$ cat src/rtl/reg_file.sv
// ---------------------------------------------------------------------------
// reg_file
//   Architectural integer register file with a busy (scoreboard) bit per
//   register. Two combinational read ports with same-cycle writeback bypass,
//   one writeback port, and issue/flush tracking of outstanding writes.
//
// Parameters
//   WORD_SIZE  data width of every register
//   NUM_REGS   number of architectural registers
//   REG_SEL    register index width
//
// Ports
//   clk             rising-edge clock
//   rst             asynchronous active-high reset (clears data and busy)
//   rs1, rs2        read indices
//   rs1_data        read data A (bypassed from writeback when rd == rs1)
//   rs2_data        read data B (bypassed from writeback when rd == rs2)
//   rd              writeback destination index
//   write_data      writeback data
//   reg_write       writeback enable
//   issue_valid     an instruction issues this cycle
//   issue_rd        destination of the issuing instruction
//   issue_reg_write issuing instruction writes issue_rd
//   flush           discard all in-flight writes (clears every busy bit)
//   rs1_busy        rs1 has an outstanding write not being retired now
//   rs2_busy        rs2 has an outstanding write not being retired now
// ---------------------------------------------------------------------------
module reg_file #(
    parameter int WORD_SIZE = 32,
    parameter int NUM_REGS  = 32,
    parameter int REG_SEL   = $clog2(NUM_REGS)
) (
    input  logic                 clk,
    input  logic                 rst,
    input  logic [REG_SEL-1:0]   rs1,
    input  logic [REG_SEL-1:0]   rs2,
    output logic [WORD_SIZE-1:0] rs1_data,
    output logic [WORD_SIZE-1:0] rs2_data,
    input  logic [REG_SEL-1:0]   rd,
    input  logic [WORD_SIZE-1:0] write_data,
    input  logic                 reg_write,
    input  logic                 issue_valid,
    input  logic [REG_SEL-1:0]   issue_rd,
    input  logic                 issue_reg_write,
    input  logic                 flush,
    output logic                 rs1_busy,
    output logic                 rs2_busy
);

    // An index addresses real, writable state only if it is non-zero and
    // inside the implemented register range. Everything else behaves as x0.
    function automatic logic idx_ok(input logic [REG_SEL-1:0] idx);
        logic [31:0] idx_w;
        idx_w  = 32'(idx);
        idx_ok = (idx != {REG_SEL{1'b0}}) && (idx_w < 32'(NUM_REGS));
    endfunction

    logic [WORD_SIZE-1:0] regs_r [NUM_REGS];
    logic [NUM_REGS-1:0]  busy_r;
    logic [NUM_REGS-1:0]  busy_nxt_s;
    logic                 wr_en_s;
    logic                 issue_en_s;

    // Qualified writeback/issue strobes; both are suppressed while in reset
    // so that a bypass cannot leak write_data during reset.
    always_comb begin
        wr_en_s    = 1'b0;
        issue_en_s = 1'b0;
        if (!rst) begin
            wr_en_s    = reg_write && idx_ok(rd);
            issue_en_s = issue_valid && issue_reg_write && idx_ok(issue_rd);
        end else begin
            wr_en_s    = 1'b0;
            issue_en_s = 1'b0;
        end
    end

    // Read port A: x0/out-of-range reads 0, else bypass, else stored value.
    always_comb begin
        rs1_data = {WORD_SIZE{1'b0}};
        rs1_busy = 1'b0;
        if (idx_ok(rs1)) begin
            if (wr_en_s && (rd == rs1)) begin
                rs1_data = write_data;
                rs1_busy = 1'b0;
            end else begin
                rs1_data = regs_r[rs1];
                rs1_busy = busy_r[rs1];
            end
        end else begin
            rs1_data = {WORD_SIZE{1'b0}};
            rs1_busy = 1'b0;
        end
    end

    // Read port B: same rules as port A.
    always_comb begin
        rs2_data = {WORD_SIZE{1'b0}};
        rs2_busy = 1'b0;
        if (idx_ok(rs2)) begin
            if (wr_en_s && (rd == rs2)) begin
                rs2_data = write_data;
                rs2_busy = 1'b0;
            end else begin
                rs2_data = regs_r[rs2];
                rs2_busy = busy_r[rs2];
            end
        end else begin
            rs2_data = {WORD_SIZE{1'b0}};
            rs2_busy = 1'b0;
        end
    end

    // Next busy vector: retire clears first so a same-index issue wins;
    // flush overrides everything.
    always_comb begin
        busy_nxt_s = busy_r;
        if (flush) begin
            busy_nxt_s = {NUM_REGS{1'b0}};
        end else begin
            if (wr_en_s) begin
                busy_nxt_s[rd] = 1'b0;
            end else begin
                busy_nxt_s = busy_nxt_s;
            end
            if (issue_en_s) begin
                busy_nxt_s[issue_rd] = 1'b1;
            end else begin
                busy_nxt_s = busy_nxt_s;
            end
        end
    end

    // Register storage; x0 is never written so it stays zero.
    always_ff @(posedge clk or posedge rst) begin
        if (rst) begin
            for (int i = 0; i < NUM_REGS; i++) begin
                regs_r[i] <= {WORD_SIZE{1'b0}};
            end
        end else if (wr_en_s) begin
            regs_r[rd] <= write_data;
        end
    end

    // Busy bit storage.
    always_ff @(posedge clk or posedge rst) begin
        if (rst) begin
            busy_r <= {NUM_REGS{1'b0}};
        end else begin
            busy_r <= busy_nxt_s;
        end
    end

endmodule
$ cat config.mk
export PLATFORM = asap7
export DESIGN_NAME = reg_file
export DESIGN_NICKNAME = d
export VERILOG_FILES = /design/src/rtl/reg_file.sv
export SDC_FILE = /design/constraint.sdc
export NUM_CORES = 2
export LEC_CHECK = 0
export ABC_CLOCK_PERIOD_IN_PS = 2000
export BUFFER_PORTS_ARGS = -buffer_cell BUFx3_ASAP7_75t_R
export CORE_MARGIN = 1.2
export CORE_UTILIZATION = 65
export CORNER = BC
export CTS_BUF_LIST = BUFx4_ASAP7_75t_R
export CTS_CLUSTER_SIZE = 12
export DETAILED_ROUTE_END_ITERATION = 8
export PLACE_DENSITY = 0.84
export SYNTH_ARGS = -nofsm -noshare
export SYNTH_HDL_FRONTEND = slang
export SYNTH_SLANG_ARGS = --single-unit
$ cat constraint.sdc
# times in ps, capacitances in fF
create_clock -name clk -period 2000 [get_ports clk]
set_input_delay 100 -clock clk [delete_from_list [all_inputs] [get_ports clk]]
set_output_delay 100 -clock clk [all_outputs]
set_load 3 [all_outputs]
# Word-level counts from Yosys, hierarchy flattened
# Index checks and enable logic that the tools add are counted.
# W data, S select, Z words.
[op_classes]
n_lt_le_gt_ge = 10
eq_ne = 2
n_mux = 31
bitwise = 6
n_reduce_logical = 12
[ops]
columns = ["op", "n"]
rows = [
  ["$bwmux W1024", 1],
  ["$mux W32", 13],
  ["$bmux W32 S5", 2],
  ["$demux W32 S5", 1],
  ["$and A32 B32 Y32", 1],
  ["$not A32 Y32", 1],
  ["$or A32 B32 Y32", 1],
  ["$lt A5 B6 Y1 const B", 4],
  ["$reduce_bool A5 Y1", 4],
  ["$ge A6 B6 Y1 const B", 3],
  ["$not A5 Y6", 3],
  ["$bmux W1 S5", 2],
  ["$demux W1 S5", 2],
  ["$eq A5 B5 Y1", 2],
  ["$ge A5 B1 Y1 const B", 2],
  ["$mux W1", 10],
  ["$logic_and A1 B1 Y1", 8],
  ["$lt A6 B1 Y1 const B", 1],
]
[word_totals]
regBits = 1056
input_bits = 58
out_inout_bits = 66
elab_cells = 94

# Longest topological paths before layout
[logic_depth]
ltp_word = 11
ltp_mapped = 10

# Least setup slack after synthesis
# Ideal clock, no wire load.
[synth_timing]
path_kind = "input port to output port"
from = "in rst"
to = "out rs2_data[20]"
t_arrival_ps = 1485.5
required_time_ps = 1900.0
path_slack_ps = 414.5
cell_stages = 7
path_cell_list = "INVx2 > AND3x1 > NAND2x2 > AND2x4 > BUFx3 > AO32x1 > AO21x1"
[synth_between]
elab_chain_cells = 4
[synth_rtl]
columns = ["item", "line", "text"]
rows = [
  ["start, declared", "34", "input logic rst,"],
  ["$mux W1", "69", "if (!rst) begin"],
  ["$logic_and A1 B1 Y1", "101", "if (wr_en_s && (rd == rs2)) begin"],
  ["$mux W32", "101", ""],
  ["$mux W32", "100", "if (idx_ok(rs2)) begin"],
  ["end, declared", "38", "output logic [WORD_SIZE-1:0] rs2_data,"],
]
# Every way passes these cells.

# Worst setup path in the final report
[layout_timing]
from = "in rs2[0]"
to = "out rs2_data[10]"
[layout_between]
elab_chain_cells = 6
word_cells_on_any_way = 9
classes_between = "1 x eq/ne; 5 x mux; 1 x bitwise; 2 x reduce/logical"
[layout_rtl]
columns = ["item", "line", "text"]
rows = [
  ["start, declared", "36", "input logic [REG_SEL-1:0] rs2,"],
  ["$not A5 Y6 (not written as such)", "105", "rs2_data = regs_r[rs2];"],
  ["$bmux W32 S5", "105", ""],
  ["$mux W32 (not written as such) (2 in series)", "105", ""],
  ["$mux W32", "101", ""],
  ["$mux W32 *", "100", ""],
]
# Every way passes the cells marked *; elsewhere a longest branch is shown, timed or not. The select of a mux whose other input is x is not followed.

==> results_dict.tcl <==
set metrics [dict create \
    yosysSeqAreaShare_pct 40.2 \
    combPwrFrac_pct 29.1 \
    cts_tree "built" \
    clk_latency_ps 100 \
    portBuffers 123 \
    fmax_ghz 1.15 \
    criticalPathCategory "in2out" \
    worst_pin_slew_ps 408 \
    crit_arrival_ps 769 \
    layout_min_cycle_time_ps 869 \
    cts_max_level 4 \
    area_growth_syn_to_layout_pct 5.11 \
    maxSlewViolCount 165 \
    hold_violations 0 \
    grt-ovfl-total 0 \
    synthArstFlopShare_pct 100 \
    grt_max_degree 142 \
    grtUsageTotal_pct 20.9 \
    finalSetupViolCount 0 \
    clkSinkCount 1024 \
    ys_ff_latch 1024 \
    core-area_sq_mm 0.00147 \
    vias 78467 \
    wl_mm 30.1 \
    layout.area.seq_sq_um 388 \
    fill_cells 7605 \
    cap_viol_max_count 0 \
    p_seq_share_pct 43.3 \
    powerDensity_mw_per_mm2 2140 \
    die_height_um 40.9 \
    dpl.hpwl_mm 16.4 \
    synth_top_area_share_pct 40.2 \
    synth_commonest_cells "NAND2x1 (1,545), OA21x2 (1,107), DFFASRHQNx1 (1,024)" \
    hold_path.class "in2async" \
    dr.pass1.iters 8 \
    yosysMostFrequentCell "NAND2x1" \
    setup_tns_ps 0 \
    grt_pass1_wl_mm 42.1 \
    ioPinCount 124 \
    leakage_nw 570 \
    gp_congestion 0.623 \
    path_clk_slew_ps 15 \
    wire_per_inst_um 3.55 \
    drc 0 \
    p_int_mw 1.47 \
    antennaDiodeCount 0 \
    yosysWarningCount 1 \
    ys_top_cells_by_area "DFFASRHQNx1 (40%), NAND2x1 (14%), OA21x2 (12%), OA211x2 (8.5%), BUFx2 (4.7%)" \
    status "finished, violations left" \
    utilization_pct 68.8 \
    fin_worst_skew_ps 0 \
    rsz0062_at_grt "false" \
    numCtsBuffers 175 \
    cp.required_ps 1900 \
    holdWs_ps 8.98 \
    final_cells 8463 \
    yosysTopAreaCell "DFFASRHQNx1" \
    endpoint_kind "output pin" \
    avgSynthCellArea_sq_um 0.132 \
    relSlewSlack_pct -27.4 \
    clkPwrFrac_pct 27.6 \
    switchingPower_uw 702 \
    cts_setup_buffers 0 \
    fin_crit_sh_pct 43.5 \
    multiInputGateArea_sq_um 499 \
    cts-hold-fix-buffers 0 \
    cts_resized 0 \
    first_iter_violations 3082 \
    clock-root-buffer "BUFx4" \
    yosysUniqueCellTypes 44 \
    synth_flop_cell "DFFASRHQNx1" \
    fp-row-count 142 \
    final_antenna_net_count 0 \
    start_util_pct 65.4 \
    syn_area_sq_um 965 \
    die-area_sq_mm 0.00167 \
    via_per_inst 9.27 \
    drive_gt1_share_pct 34.9 \
    final_net_count 8042 \
    violations "max-slew violations" \
    ir_drop_mv 0.825 \
    syn_inst 7298 \
    die_x_um 40.9 \
    crit_fanout 111 \
    placed_cells 8162 \
    grt_pass1_vias 65471 \
    start_kind "input port" \
    cts_max_path_buffers 3 \
    p_sw_share_pct 32.4 \
]
[registers in the layout, indices dropped and copies added (netlist names)]
signal,count
busy_r,32
regs_r,992
[layer usage]
metal | vias to the layer above | global-route usage, % | wire, um
M7 | - | 0.149 | 32
M6 | 8 | 0.115 | 127
M5 | 109 | 5.34 | 1290
M4 | 1273 | 10.1 | 6880
M3 | 9991 | 41.8 | 14300
M2 | 41709 | 45.9 | 7490
M1 | 25377 | - | -
[power by group through the flow]
stage                     Clock [mW]  Sequential (mW)  Combinational (mW)
after CTS                      0.590            0.938               0.617
after global routing           0.618            0.945               0.648
after floorplan                    0            0.986               0.549
after global placement             0            0.952               0.608
after detailed placement           0            0.953               0.615
final                          0.599            0.941               0.631
[logic make-up (layout without fill, tap and decap cells)]
logic type | after synthesis | count (layout) | share of synthesized area [%]
flip-flops | 1024 | 1024 | 40.2
XOR/XNOR | 10 | 10 | 0.166
AO/OA/AOI/OAI | 2602 | 2602 | 29.3
buffers and inverters | 1248 | 1034 | 8.18
other | 1 | 1024 | 0.00453
AND/OR/NAND/NOR | 2413 | 2413 | 22.1
[layout make-up]
type	instances	share of cell area [%]
inverter	518	2.26
multi-input combinational	5025	49.2
tap	356	1.02
clock inverter	54	0.312
tie	1024	4.42
timing repair buffer	216	2.04
sequential	1024	38.3
clock buffer	246	2.48
[critical path: stages]
cell and delay, ps:
BUFx12 18, BUFx6f 40, BUFx6f 42, BUFx3 87, BUFx3 69, OA211x2 72, OR3x1 21, OA211x2 26
OA21x2 17, OA22x2 22, BUFx3 17
[cell usage in the layout (no fill, tap or decap), drive strengths merged, types with 2 or more instances in the layout]
cell | synthesis | layout
INV | 518 | 572
AO33 | 5 | 5
AO22 | 9 | 9
OR4 | 94 | 94
OA21 | 1107 | 1107
AOI22 | 47 | 47
DFFASRHQN | 1024 | 1024
OA22 | 9 | 9
OAI21 | 46 | 46
AOI211 | 30 | 30
OA211 | 700 | 700
AOI21 | 12 | 12
XOR2 | 5 | 5
OR2 | 147 | 147
XNOR2 | 5 | 5
NOR2 | 85 | 85
AO32 | 56 | 56
OR5 | 9 | 9
AO21 | 466 | 466
OR3 | 165 | 165
OAI22 | 2 | 2
AND3 | 91 | 91
BUF | 730 | 462
OA33 | 18 | 18
AND4 | 4 | 4
AO221 | 63 | 63
AND2 | 265 | 265
AOI221 | 21 | 21
TIEHI | 1 | 1024
NAND2 | 1548 | 1548
AO222 | 10 | 10
NAND3 | 3 | 3
[worst paths after layout]
| kind | startpoint | to | slack (ps) | depth (start not counted) |
|---|---|---|---|---|
| max | rs2[0] | rs2_data[10] | 1131 | 11 |
| min | rst | regs_r[645] | 9 | 2 |
| max reg2reg | busy_r[27] | busy_r[27] | 1892 | 3 |
| min reg2reg | regs_r[394] | regs_r[394] | 42 | 1 |
| max in group asynchronous | rst | regs_r[663] | 1629 | 6 |
| min in group clk | flush | busy_r[1] | 18 | 2 |
[metrics by stage]
stage / area [sq um] / setup WS (ps) / total power [mW]
2_1_floorplan: 1010 / 414 / 1.54
3_3_place_gp: 985 / 1310 / 1.56
3_5_place_dp: 985 / 1308 / 1.57
4_1_cts: 1010 / 1310 / 2.14
5_1_grt: 1010 / 1196 / 2.21
6_report: 1010 / 1131 / 2.17
Power figures use the tool's default switching activity.
